--- src/rtl/core_pkg.sv ---
// Shared definitions for the memory-stage load/store unit.
package core_pkg;

  localparam int ACCESS_W = 32;

  // funct3 encodings for loads and stores
  localparam logic [2:0] F3_B  = 3'b000;
  localparam logic [2:0] F3_H  = 3'b001;
  localparam logic [2:0] F3_W  = 3'b010;
  localparam logic [2:0] F3_BU = 3'b100;
  localparam logic [2:0] F3_HU = 3'b101;

  typedef enum logic [1:0] {
    IDLE = 2'd0,
    BUSY = 2'd1,
    RESP = 2'd2
  } lsu_state_e;

  // size is funct3[1:0]: 00 byte, 01 half, 10 word
  function automatic logic is_misaligned(input logic [1:0] size, input logic [1:0] addr_lo);
    logic mis;
    mis = 1'b0;
    if (size == 2'b01 && addr_lo[0]) mis = 1'b1;
    if (size == 2'b10 && addr_lo != 2'b00) mis = 1'b1;
    return mis;
  endfunction

  function automatic logic [3:0] store_be(input logic [1:0] size, input logic [1:0] addr_lo);
    logic [3:0] be;
    case (size)
      2'b00:   be = 4'b0001 << addr_lo;
      2'b01:   be = addr_lo[1] ? 4'b1100 : 4'b0011;
      default: be = 4'b1111;
    endcase
    return be;
  endfunction

  // Sub-word stores are replicated across lanes; byte enables pick the lane.
  function automatic logic [ACCESS_W-1:0] store_wdata(input logic [1:0] size,
                                                      input logic [ACCESS_W-1:0] data);
    logic [ACCESS_W-1:0] wd;
    case (size)
      2'b00:   wd = {4{data[7:0]}};
      2'b01:   wd = {2{data[15:0]}};
      default: wd = data;
    endcase
    return wd;
  endfunction

endpackage

--- src/rtl/load_formatter.sv ---
// Extracts and extends the addressed byte/halfword from a read word.
module load_formatter
  import core_pkg::*;
(
  input  logic [ACCESS_W-1:0] rdata,
  input  logic [1:0]          addr,
  input  logic [2:0]          funct3,
  output logic [ACCESS_W-1:0] data
);

  logic [7:0]  byte_v;
  logic [15:0] half_v;

  // Lane select, then sign/zero extension by funct3; unknown codes read as words.
  always_comb begin
    byte_v = 8'h00;
    half_v = 16'h0000;
    data   = rdata;
    case (addr)
      2'd0:    byte_v = rdata[7:0];
      2'd1:    byte_v = rdata[15:8];
      2'd2:    byte_v = rdata[23:16];
      default: byte_v = rdata[31:24];
    endcase
    half_v = addr[1] ? rdata[31:16] : rdata[15:0];
    case (funct3)
      F3_B:    data = {{24{byte_v[7]}}, byte_v};
      F3_H:    data = {{16{half_v[15]}}, half_v};
      F3_BU:   data = {24'h000000, byte_v};
      F3_HU:   data = {16'h0000, half_v};
      default: data = rdata;
    endcase
  end

endmodule

--- src/rtl/mem_stage_lsu.sv ---
// Memory-stage load/store unit: drives the MEM/WB write side and a req/ack
// data-memory port, stalling the pipeline while an access is outstanding.
//
// state | meaning
// IDLE  | no access in flight; non-memory ops pass straight through
// BUSY  | request on the bus, waiting for ack or timeout
// RESP  | one cycle: result presented to MEM/WB, stall released
module mem_stage_lsu
  import core_pkg::*;
#(
  parameter int TIMEOUT_CYCLES = 16,
  parameter int CNT_W          = 5
) (
  input  logic                clk,
  input  logic                rst,
  input  logic                exValid,
  input  logic [ACCESS_W-1:0] exALUOutput,
  input  logic [ACCESS_W-1:0] exStoreData,
  input  logic [4:0]          exWriteDir,
  input  logic                exRegWrite,
  input  logic                exMemToReg,
  input  logic                exMemRead,
  input  logic                exMemWrite,
  input  logic [2:0]          exFunct3,
  output logic [ACCESS_W-1:0] writeALUOutput,
  output logic [ACCESS_W-1:0] writeDataOutput,
  output logic [4:0]          writeWriteDir,
  output logic                writeRegWrite,
  output logic                writeMemToReg,
  output logic                memwbEn,
  output logic                stall,
  output logic                dmem_req,
  output logic                dmem_we,
  output logic [ACCESS_W-1:0] dmem_addr,
  output logic [ACCESS_W-1:0] dmem_wdata,
  output logic [3:0]          dmem_be,
  input  logic                dmem_ack,
  input  logic [ACCESS_W-1:0] dmem_rdata,
  output logic                misalignFault,
  output logic                busErrFault
);

  // Timeout fires in the last allowed BUSY cycle, giving exactly TIMEOUT_CYCLES of BUSY.
  localparam logic [CNT_W-1:0] CNT_LAST = CNT_W'(TIMEOUT_CYCLES - 1);

  lsu_state_e          state_q, state_d;
  logic [CNT_W-1:0]    cnt_q, cnt_d;
  logic                req_q, req_d;
  logic                we_q, we_d;
  logic [ACCESS_W-1:0] addr_q, addr_d;
  logic [ACCESS_W-1:0] wdata_q, wdata_d;
  logic [3:0]          be_q, be_d;
  logic [ACCESS_W-1:0] data_q, data_d;
  logic                berr_flag_q, berr_flag_d;
  logic                mis_pulse_q, mis_pulse_d;
  logic                berr_pulse_q, berr_pulse_d;

  logic                memop;
  logic                misaligned;
  logic [ACCESS_W-1:0] load_data;
  logic                stall_c;
  logic                regwrite_c;
  logic [ACCESS_W-1:0] wdata_out_c;

  assign memop      = exValid & (exMemRead | exMemWrite);
  assign misaligned = is_misaligned(exFunct3[1:0], exALUOutput[1:0]);

  load_formatter u_load_formatter (
    .rdata  (dmem_rdata),
    .addr   (exALUOutput[1:0]),
    .funct3 (exFunct3),
    .data   (load_data)
  );

  // State and bus registers; reset abandons any access in flight.
  always_ff @(posedge clk) begin
    if (rst) begin
      state_q      <= IDLE;
      cnt_q        <= '0;
      req_q        <= 1'b0;
      we_q         <= 1'b0;
      addr_q       <= '0;
      wdata_q      <= '0;
      be_q         <= 4'b0000;
      data_q       <= '0;
      berr_flag_q  <= 1'b0;
      mis_pulse_q  <= 1'b0;
      berr_pulse_q <= 1'b0;
    end else begin
      state_q      <= state_d;
      cnt_q        <= cnt_d;
      req_q        <= req_d;
      we_q         <= we_d;
      addr_q       <= addr_d;
      wdata_q      <= wdata_d;
      be_q         <= be_d;
      data_q       <= data_d;
      berr_flag_q  <= berr_flag_d;
      mis_pulse_q  <= mis_pulse_d;
      berr_pulse_q <= berr_pulse_d;
    end
  end

  // Next-state, bus launch/completion and write-side qualification.
  always_comb begin
    state_d      = state_q;
    cnt_d        = cnt_q;
    req_d        = req_q;
    we_d         = we_q;
    addr_d       = addr_q;
    wdata_d      = wdata_q;
    be_d         = be_q;
    data_d       = data_q;
    berr_flag_d  = berr_flag_q;
    mis_pulse_d  = 1'b0;
    berr_pulse_d = 1'b0;
    stall_c      = 1'b0;
    regwrite_c   = exRegWrite;
    wdata_out_c  = '0;

    case (state_q)
      IDLE: begin
        if (memop) begin
          if (misaligned) begin
            mis_pulse_d = 1'b1;
            regwrite_c  = 1'b0;
          end else begin
            stall_c     = 1'b1;
            state_d     = BUSY;
            cnt_d       = '0;
            req_d       = 1'b1;
            we_d        = exMemWrite;
            addr_d      = {exALUOutput[ACCESS_W-1:2], 2'b00};
            be_d        = store_be(exFunct3[1:0], exALUOutput[1:0]);
            wdata_d     = store_wdata(exFunct3[1:0], exStoreData);
            berr_flag_d = 1'b0;
          end
        end
      end
      BUSY: begin
        stall_c = 1'b1;
        cnt_d   = cnt_q + CNT_W'(1);
        // ack has priority over a timeout in the same cycle
        if (dmem_ack) begin
          data_d  = load_data;
          req_d   = 1'b0;
          state_d = RESP;
        end else if (cnt_q == CNT_LAST) begin
          data_d       = '0;
          req_d        = 1'b0;
          berr_flag_d  = 1'b1;
          berr_pulse_d = 1'b1;
          state_d      = RESP;
        end
      end
      RESP: begin
        wdata_out_c = data_q;
        regwrite_c  = exRegWrite & ~exMemWrite & ~berr_flag_q;
        state_d     = IDLE;
      end
      default: state_d = IDLE;
    endcase

    if (rst) begin
      stall_c    = 1'b0;
      regwrite_c = 1'b0;
    end
  end

  assign writeALUOutput  = exALUOutput;
  assign writeWriteDir   = exWriteDir;
  assign writeMemToReg   = exMemToReg;
  assign writeDataOutput = wdata_out_c;
  assign writeRegWrite   = regwrite_c;
  assign stall           = stall_c;
  assign memwbEn         = ~stall_c;

  assign dmem_req      = req_q;
  assign dmem_we       = we_q;
  assign dmem_addr     = addr_q;
  assign dmem_wdata    = wdata_q;
  assign dmem_be       = be_q;
  assign misalignFault = mis_pulse_q;
  assign busErrFault   = berr_pulse_q;

endmodule

--- config.mk ---
export PLATFORM = ihp-sg13g2
export DESIGN_NAME = mem_stage_lsu
export DESIGN_NICKNAME = d
export VERILOG_FILES = /design/src/rtl/core_pkg.sv /design/src/rtl/load_formatter.sv /design/src/rtl/mem_stage_lsu.sv
export SDC_FILE = /design/constraint.sdc
export NUM_CORES = 1
export LEC_CHECK = 0
export BUFFER_PORTS_ARGS = -buffer_cell sg13g2_buf_2
export CORE_MARGIN = 30
export CORE_UTILIZATION = 47
export CTS_CLUSTER_SIZE = 4
export DETAILED_ROUTE_END_ITERATION = 6
export HOLD_SLACK_MARGIN = 0.1
export PLACE_DENSITY = 0.85
export SKIP_LAST_GASP = 1
export SYNTH_ARGS = -nofsm -noshare
export SYNTH_HDL_FRONTEND = slang
export SYNTH_SLANG_ARGS = --single-unit
--- constraint.sdc ---
create_clock -name clk -period 1.1 [get_ports clk]
set_input_delay 0.055 -clock clk [delete_from_list [all_inputs] [get_ports clk]]
set_output_delay 0.055 -clock clk [all_outputs]
set_load 0.005 [all_outputs]
==> flow_metrics.py, run 1 <==
metrics = {
    "critical_path": {
        "crit_family": "buffers and inverters",
        "path_buf_inv": 4,
        "critPathKind": "reg -> reg",
        "end_kind": "flip-flop",
        "crit_start": "state_q[1]",
        "start_kind": "flip-flop",
        "crit_arrival_ns": 1.42,
        "cp_cell_sequence": "nand2b_2 -> buf_2 -> or3_2 -> buf_8 -> buf_16 -> buf_16 -> o21ai_1 -> a21oi_1",
        "cp_max_fo": 8,
        "r2r-start": "state_q[1]",
        "cp_common_cell": "buf_16",
        "required_ns": 1.25,
        "critical-path-max-stage-delay_ns": 0.21,
        "slowest_stage": "or3_2",
    },
    "yosys": {
        "synth_top_cell_by_area": "dfrbpq_1",
        "syn_inst": 731,
        "synth_top_area_frac": 0.464,
        "yosys_warnings": 1,
        "avgSynthCellArea_um2": 15.9,
        "synth_compound_area_frac": 0.157,
        "yosysUniqueCellTypes": 32,
        "synth_mux_area_frac": 0.0596,
        "synth_comb_area_leader": "simple AND/OR/NAND/NOR gates",
        "synth_xor_area_frac": 0,
        "ys_seq_area_frac": 0.464,
        "syn_area_um2": 11600,
        "synth-simple-area-share": 0.210,
        "synth_area_leaders": "dfrbpq_1 (46%), nand3_1 (7.7%), a21oi_1 (6.4%)",
        "ys_ff_latch": 110,
    },
    "pwr": {
        "total_power_mw": 11.0,
        "pwr-share-seq": 0.521,
        "leakagePower_nw": 570,
        "ir_drop_mv": 17.2,
        "switchingPower_mw": 2.17,
        "switching_share": 0.197,
        "p_per_area_nw_per_um2": 597,
        "p_int_mw": 8.86,
        "pwr-share-comb": 0.173,
        "clockPowerShare": 0.306,
    },
    "clocking": {
        "cts.clk_slew.worst_paths_ns": 0.03,
        "cts_buffer_depth": 2,
        "clk_latency_ns": 0.30,
        "clock-sinks": 110,
        "cts-htree-levels": 4,
        "root_buffer": "buf_8",
        "cts_tree": "done",
        "cts_buffers": 17,
    },
    "floorplanning": {
        "coreArea_um2": 24300,
        "die_w_um": 217,
        "taps": 0,
        "die_h_um": 217,
        "start_util": 0.478,
        "die-area_um2": 47200,
        "num_rows": 41,
        "num_io_pins": 257,
    },
    "timing": {
        "grt_setup_unrepaired": "yes",
        "fmax_ghz": 0.791,
        "maxSlewViolCount": 0,
        "min_period_ns": 1.26,
        "finalWorstSetupSlack_ns": -0.164,
        "clock_skew_ns": 0.00569,
        "drv_fanout": 1,
        "post-route-period-util": 1.15,
        "hold_violations": 0,
        "slew_headroom": 0.893,
        "setup_viol": 87,
        "tightestPinTransition_ns": 0.268,
    },
    "global_routing": {
        "antenna_found_initial": 0,
        "groute.usage.overall": 0.107,
        "grt_max_degree": 17,
        "overflow": 0,
        "grt_pass1_vias": 7198,
        "grt_pass1_wl_mm": 56.8,
    },
    "finish": {
        "utilization": 0.759,
        "area_growth_pct": 59.0,
        "layout-drive-gt1-share": 0.324,
        "n_fill_cell": 885,
        "num_antenna_cells": 0,
        "nNetsFinal": 1348,
        "area.sequential_um2": 5390,
        "multi_input_area_um2": 5310,
    },
    "detailed_routing": {
        "firstDrtPassIters": 5,
        "dr_wl_metal4_mm": 4.44,
        "route.detailed.drc": 0,
        "ant_nets": 0,
        "wl_per_cell_um": 34.9,
        "wl_metal2_mm": 22.3,
        "via_per_inst": 6.27,
        "wl_mm": 43.1,
        "first_iter_violations": 673,
        "wl_metal3_mm": 16.3,
        "dr_total_vias": 7751,
    },
    "outcome": {
        "outcome": "complete, but fails checks",
        "failed_checks": "fanout limit, setup timing",
    },
    "place": {
        "place_ws_ns": -0.0678,
        "gp_congestion": 0.590,
        "portBuffers": 242,
        "hpwl_mm": 27.9,
    },
    "job": {
        "cap_violations": 0,
    },
    "hold_path": {
        "hp-start": "exWriteDir[0]",
        "holdCritPathClass": "in -> out",
    },
}
[repair_timing]
action / 4_1_cts / 5_1_grt
setup buffers: 11 / 27
pin swaps: 32 / 68
hold endpoints to repair: 93 / 2
gates cloned: 0 / 0
hold buffers: 90 / 2
resized for setup: 55 / 98
endpoints found under the setup margin: 88 / 138
[synth_stat cells]
library cell and number:
nand3_1 98, nor2b_1 14, nand2b_1 10, dfrbpq_1 110, nor3_1 45, nand2_1 28
a21oi_2 1, buf_4 10, a21o_1 14, a221oi_1 11, mux4_1 2, and3_1 4
buf_1 65, and2_1 35, inv_1 8, nor4_2 1, and4_1 1, mux2_1 34
or3_1 1, o21ai_1 73, nand3b_1 10, tielo 1, tiehi 1, nand4_1 1
nor4_1 2, a21oi_1 82, nor2b_2 2, nor2_1 12, or2_1 3, buf_8 13
a22oi_1 6, buf_2 33
[flip-flops by register name, summed over array words and instances (netlist names)]
name and cells:
dmem_wdata 32, cnt_q 5, dmem_req 1, berr_flag_q 1
dmem_be 4, dmem_we 1, busErrFault 1, dmem_addr 30
data_q 32, state_q 2, misalignFault 1
[per-stage QoR]
step / instances / area, um^2 / TNS (ns) / hold slack [ns]
floorplan: 841 / 12400 / 0 / 0.163
global route: 1236 / 18500 / -8.68 / 0.110
global placement: 1088 / 14700 / 0 / 0.110
detailed placement: 1088 / 14700 / -0.707 / 0.110
finish: 1236 / 18500 / -2.28 / 0.110
CTS: 1208 / 17400 / -1.95 / 0.100
[placed cells by master (no fill, tap or decap), types with 34 or more instances in the layout]
| cell | netlist | routed |
|---|---|---|
| buf_2 | 33 | 259 |
| tiehi | 1 | 110 |
| dfrbpq_1 | 110 | 108 |
| nand3_1 | 98 | 98 |
| dlygate4sd3_1 | 0 | 92 |
| buf_1 | 65 | 81 |
| o21ai_1 | 73 | 73 |
| a21oi_1 | 82 | 72 |
| buf_8 | 13 | 45 |
| nor3_2 | 0 | 37 |
| and2_1 | 35 | 35 |
| mux2_1 | 34 | 34 |
[layer usage]
metal,global-route usage,share of wire,vias to the layer above
Metal1,-,-,3534
Metal2,0.282,0.52,3694
Metal3,0.146,0.38,513
Metal4,0.0175,0.10,10
Metal5,0,0.0011,-
[worst register-to-register path: stages, from the launching register on]
cell and delay (ns):
dfrbpq_2 0.19, nand2b_2 0.11, buf_2 0.08, or3_2 0.21, buf_8 0.10, buf_16 0.08, buf_16 0.08, o21ai_1 0.12
a21oi_1 0.14
[worst paths after layout]
check                     endpoint  slack (ns)  cells past startpoint
setup / recovery    dmem_wdata[26]       -0.16                      8
hold reg to reg         data_q[10]        0.30                      2
setup reg to reg    dmem_wdata[26]       -0.16                      8
hold / removal    writeWriteDir[0]        0.11                      0
[kinds of logic (layout without fill, tap and decap cells)]
logic type / count (synthesis) / after routing
flops: 110 / 110
buf+inv: 129 / 524
other cells: 2 / 112
compound gates: 187 / 187
mux: 36 / 36
simple gates: 267 / 267
[power by group through the flow]
stage,combinational [mW],clock [mW],sequential (mW)
2_1_floorplan,0.699,0,5.78
3_3_place_gp,1.23,0,5.78
3_5_place_dp,1.26,0,5.79
4_1_cts,1.55,3.38,5.74
5_1_grt,2.01,3.54,5.76
6_report,1.90,3.38,5.75
[area by class of cell]
cell class                 count  area share
clock buffer                  17      0.0406
timing repair buffer         497       0.333
tie                          112      0.0440
clock inverter                 2    0.000589
sequential                   110       0.292
inverter                       8     0.00236
multi-input combinational    490       0.288
(Power assumes the default switching activity.)
==> run 2, diff against run 1 <==
- ABC_AREA: unset -> 1
- CORE_UTILIZATION: 47 -> 46
==> run 2 against run 1 <==
Effect of this change: largest power group unchanged; power fell by 2.2%; non-clock buffer count decreased by 28; fmax rose by 16%; via count is 5.7% lower; highest routed layer unchanged; the run ends with fanout limit unresolved.
==> flow_metrics.py, run 2 <==
metrics = {
    "outcome": {
        "outcome": "complete, but fails checks",
        "failed_checks": "fanout limit",
    },
    "hold_path": {
        "hp-start": "exMemToReg",
        "hold_depth": 0,
        "worst_hold_path.endpoint": "writeMemToReg",
        "holdCritPathClass": "in -> out",
    },
    "floorplanning": {
        "die_h_um": 214,
        "num_rows": 40,
        "die-area_um2": 45700,
        "taps": 0,
        "coreArea_um2": 23200,
        "start_util": 0.470,
        "die_w_um": 214,
        "num_io_pins": 257,
    },
    "timing": {
        "clock_skew_ns": 0.0109,
        "worst_hold_slack_ns": 0.110,
        "post-route-period-util": 0.991,
        "min_period_ns": 1.09,
        "drv_fanout": 1,
        "slew_headroom": 0.901,
        "grt_setup_unrepaired": "yes",
        "setup_viol": 0,
        "fin_tns_setup_ns": 0,
        "finalWorstSetupSlack_ns": 0.00938,
        "maxSlewViolCount": 0,
        "tightestPinTransition_ns": 0.249,
        "hold_violations": 0,
        "fmax_ghz": 0.917,
    },
    "detailed_routing": {
        "via_per_inst": 5.85,
        "wl_per_cell_um": 31.5,
        "first_iter_violations": 664,
        "wl_mm": 39.4,
        "ant_nets": 0,
        "firstDrtPassIters": 5,
        "dr_total_vias": 7312,
        "route.detailed.drc": 0,
    },
    "critical_path": {
        "slowest_stage": "dfrbpq_2",
        "r2r-start": "state_q[1]",
        "cp_max_fo": 8,
        "crit_arrival_ns": 1.27,
        "cp_cell_sequence": "nor3_2 -> nand2_2 -> buf_8 -> buf_2 -> o21ai_1 -> a21oi_1",
        "rr_worst_depth": 6,
        "critPathKind": "reg -> reg",
        "start_kind": "flip-flop",
        "crit_family": "simple AND/OR/NAND/NOR gates",
        "required_ns": 1.28,
        "regToRegEndpoint": "dmem_addr[21]",
        "r2r_setup_slack_ns": 0.009,
        "critical-path-max-stage-delay_ns": 0.20,
        "path_buf_inv": 2,
        "end_kind": "flip-flop",
    },
    "global_routing": {
        "overflow": 0,
        "antenna_found_initial": 0,
        "grt_max_degree": 17,
        "groute.usage.overall": 0.112,
        "grt_pass1_vias": 6940,
        "grt_pass1_wl_mm": 55.7,
    },
    "yosys": {
        "synth_mux_area_frac": 0,
        "ys_seq_area_frac": 0.495,
        "syn_area_um2": 10900,
        "ys_ff_latch": 110,
        "synth-simple-area-share": 0.184,
        "synth_area_leaders": "dfrbpq_1 (50%), a21oi_1 (8.8%), nand2_1 (7.3%)",
        "yosysUniqueCellTypes": 27,
        "yosys_warnings": 1,
        "synth_top_area_frac": 0.495,
        "avgSynthCellArea_um2": 14.6,
        "synth_compound_area_frac": 0.203,
        "synth_ff_type": "dfrbpq_1",
        "synth_xor_area_frac": 0,
        "syn_inst": 743,
        "synth_top_cell_by_area": "dfrbpq_1",
        "synth_comb_area_leader": "compound AO/OA/AOI/OAI gates",
        "synth_commonest_cells": "dfrbpq_1 (110), nand2_1 (110), a21oi_1 (105)",
    },
    "clocking": {
        "cts_buffers": 17,
        "clock-sinks": 110,
        "cts.clk_slew.worst_paths_ns": 0.03,
        "cts-htree-levels": 4,
        "cts_buffer_depth": 2,
        "root_buffer": "buf_8",
        "cts_tree": "done",
        "clk_latency_ns": 0.30,
    },
    "finish": {
        "num_antenna_cells": 0,
        "layout_commonest_cell": "buf_2",
        "area_growth_pct": 55.1,
        "layout-drive-gt1-share": 0.298,
        "final_cell_mix": "buf_2 (265), tiehi (110), dfrbpq_1 (106)",
        "layoutNonFillerInstCount": 1250,
        "nNetsFinal": 1362,
    },
    "place": {
        "place_ws_ns": -0.0294,
        "portBuffers": 242,
        "gp_congestion": 0.590,
        "placed_cells": 1117,
        "hpwl_mm": 26.8,
    },
    "job": {
        "cap_violations": 0,
    },
    "pwr": {
        "p_per_area_nw_per_um2": 640,
        "ir_drop_mv": 13.8,
        "leakagePower_nw": 558,
    },
}
## run 2: worst max path at each step
stage	to	startpoint	cells past startpoint
after floorplan	data_q[22]	state_q[0]	11
after global placement	data_q[29]	cnt_q[1]	9
after detailed placement	dmem_addr[5]	exMemWrite	8
after CTS	dmem_wdata[0]	state_q[1]	7
after global routing	data_q[31]	cnt_q[0]	10
final	dmem_addr[21]	state_q[1]	6
## run 2: stage by stage
stage	cell area, um^2	power, mW	utilization
after floorplan	11700	6.44	-
after global placement	14200	7.03	0.613
after detailed placement	14200	7.06	0.613
after CTS	16600	10.6	0.717
after global routing	16900	11.1	0.729
final	16900	10.8	0.729
## run 2: layer usage
metal	routed length (um)	share of wire	vias to the layer above	GRT usage
Metal4	4550	0.12	4	0.0216
Metal2	20000	0.51	3429	0.296
Metal3	14800	0.38	476	0.148
Metal5	18	0.00046	-	0
Metal1	-	-	3403	-
## run 2: worst register-to-register path, stage by stage (launching register included)
cell      delay, ns
dfrbpq_2       0.20
nor3_2         0.13
nand2_2        0.14
buf_8          0.12
buf_2          0.12
o21ai_1        0.19
a21oi_1        0.08
## run 2: timing repair
item / CTS / global route
endpoints found under the setup margin: 25 / 131
hold endpoints to repair: 95 / 0
pin swaps: 0 / 16
hold buffers: 101 / 0
setup buffers: 0 / 14
gates cloned: 0 / 0
gates resized for setup: 5 / 42
## run 2: area by class of cell
cell class              instances  area [um^2]
multi-input cells             469         4310
inverters                      71          415
fillers                       952         6290
flip-flops and latches        110         5400
repair buffers                469         5170
clock inverters                 2         10.9
tie cells                     112          813
clock buffers                  17          749
## run 2: power by group
group	switching, mW	total (mW)	internal (mW)
Sequential	0.0944	5.83	5.73
Clock	1.20	3.38	2.18
Combinational	0.798	1.58	0.779
Total	2.09	10.8	8.70
## run 2: kinds of logic (layout without fill, tap and decap cells)
group | Yosys count | in the layout
other | 2 | 112
DFF | 110 | 110
AOI/OAI and AO/OA | 227 | 227
buffers and inverters | 162 | 559
and+or+nand+nor | 242 | 242
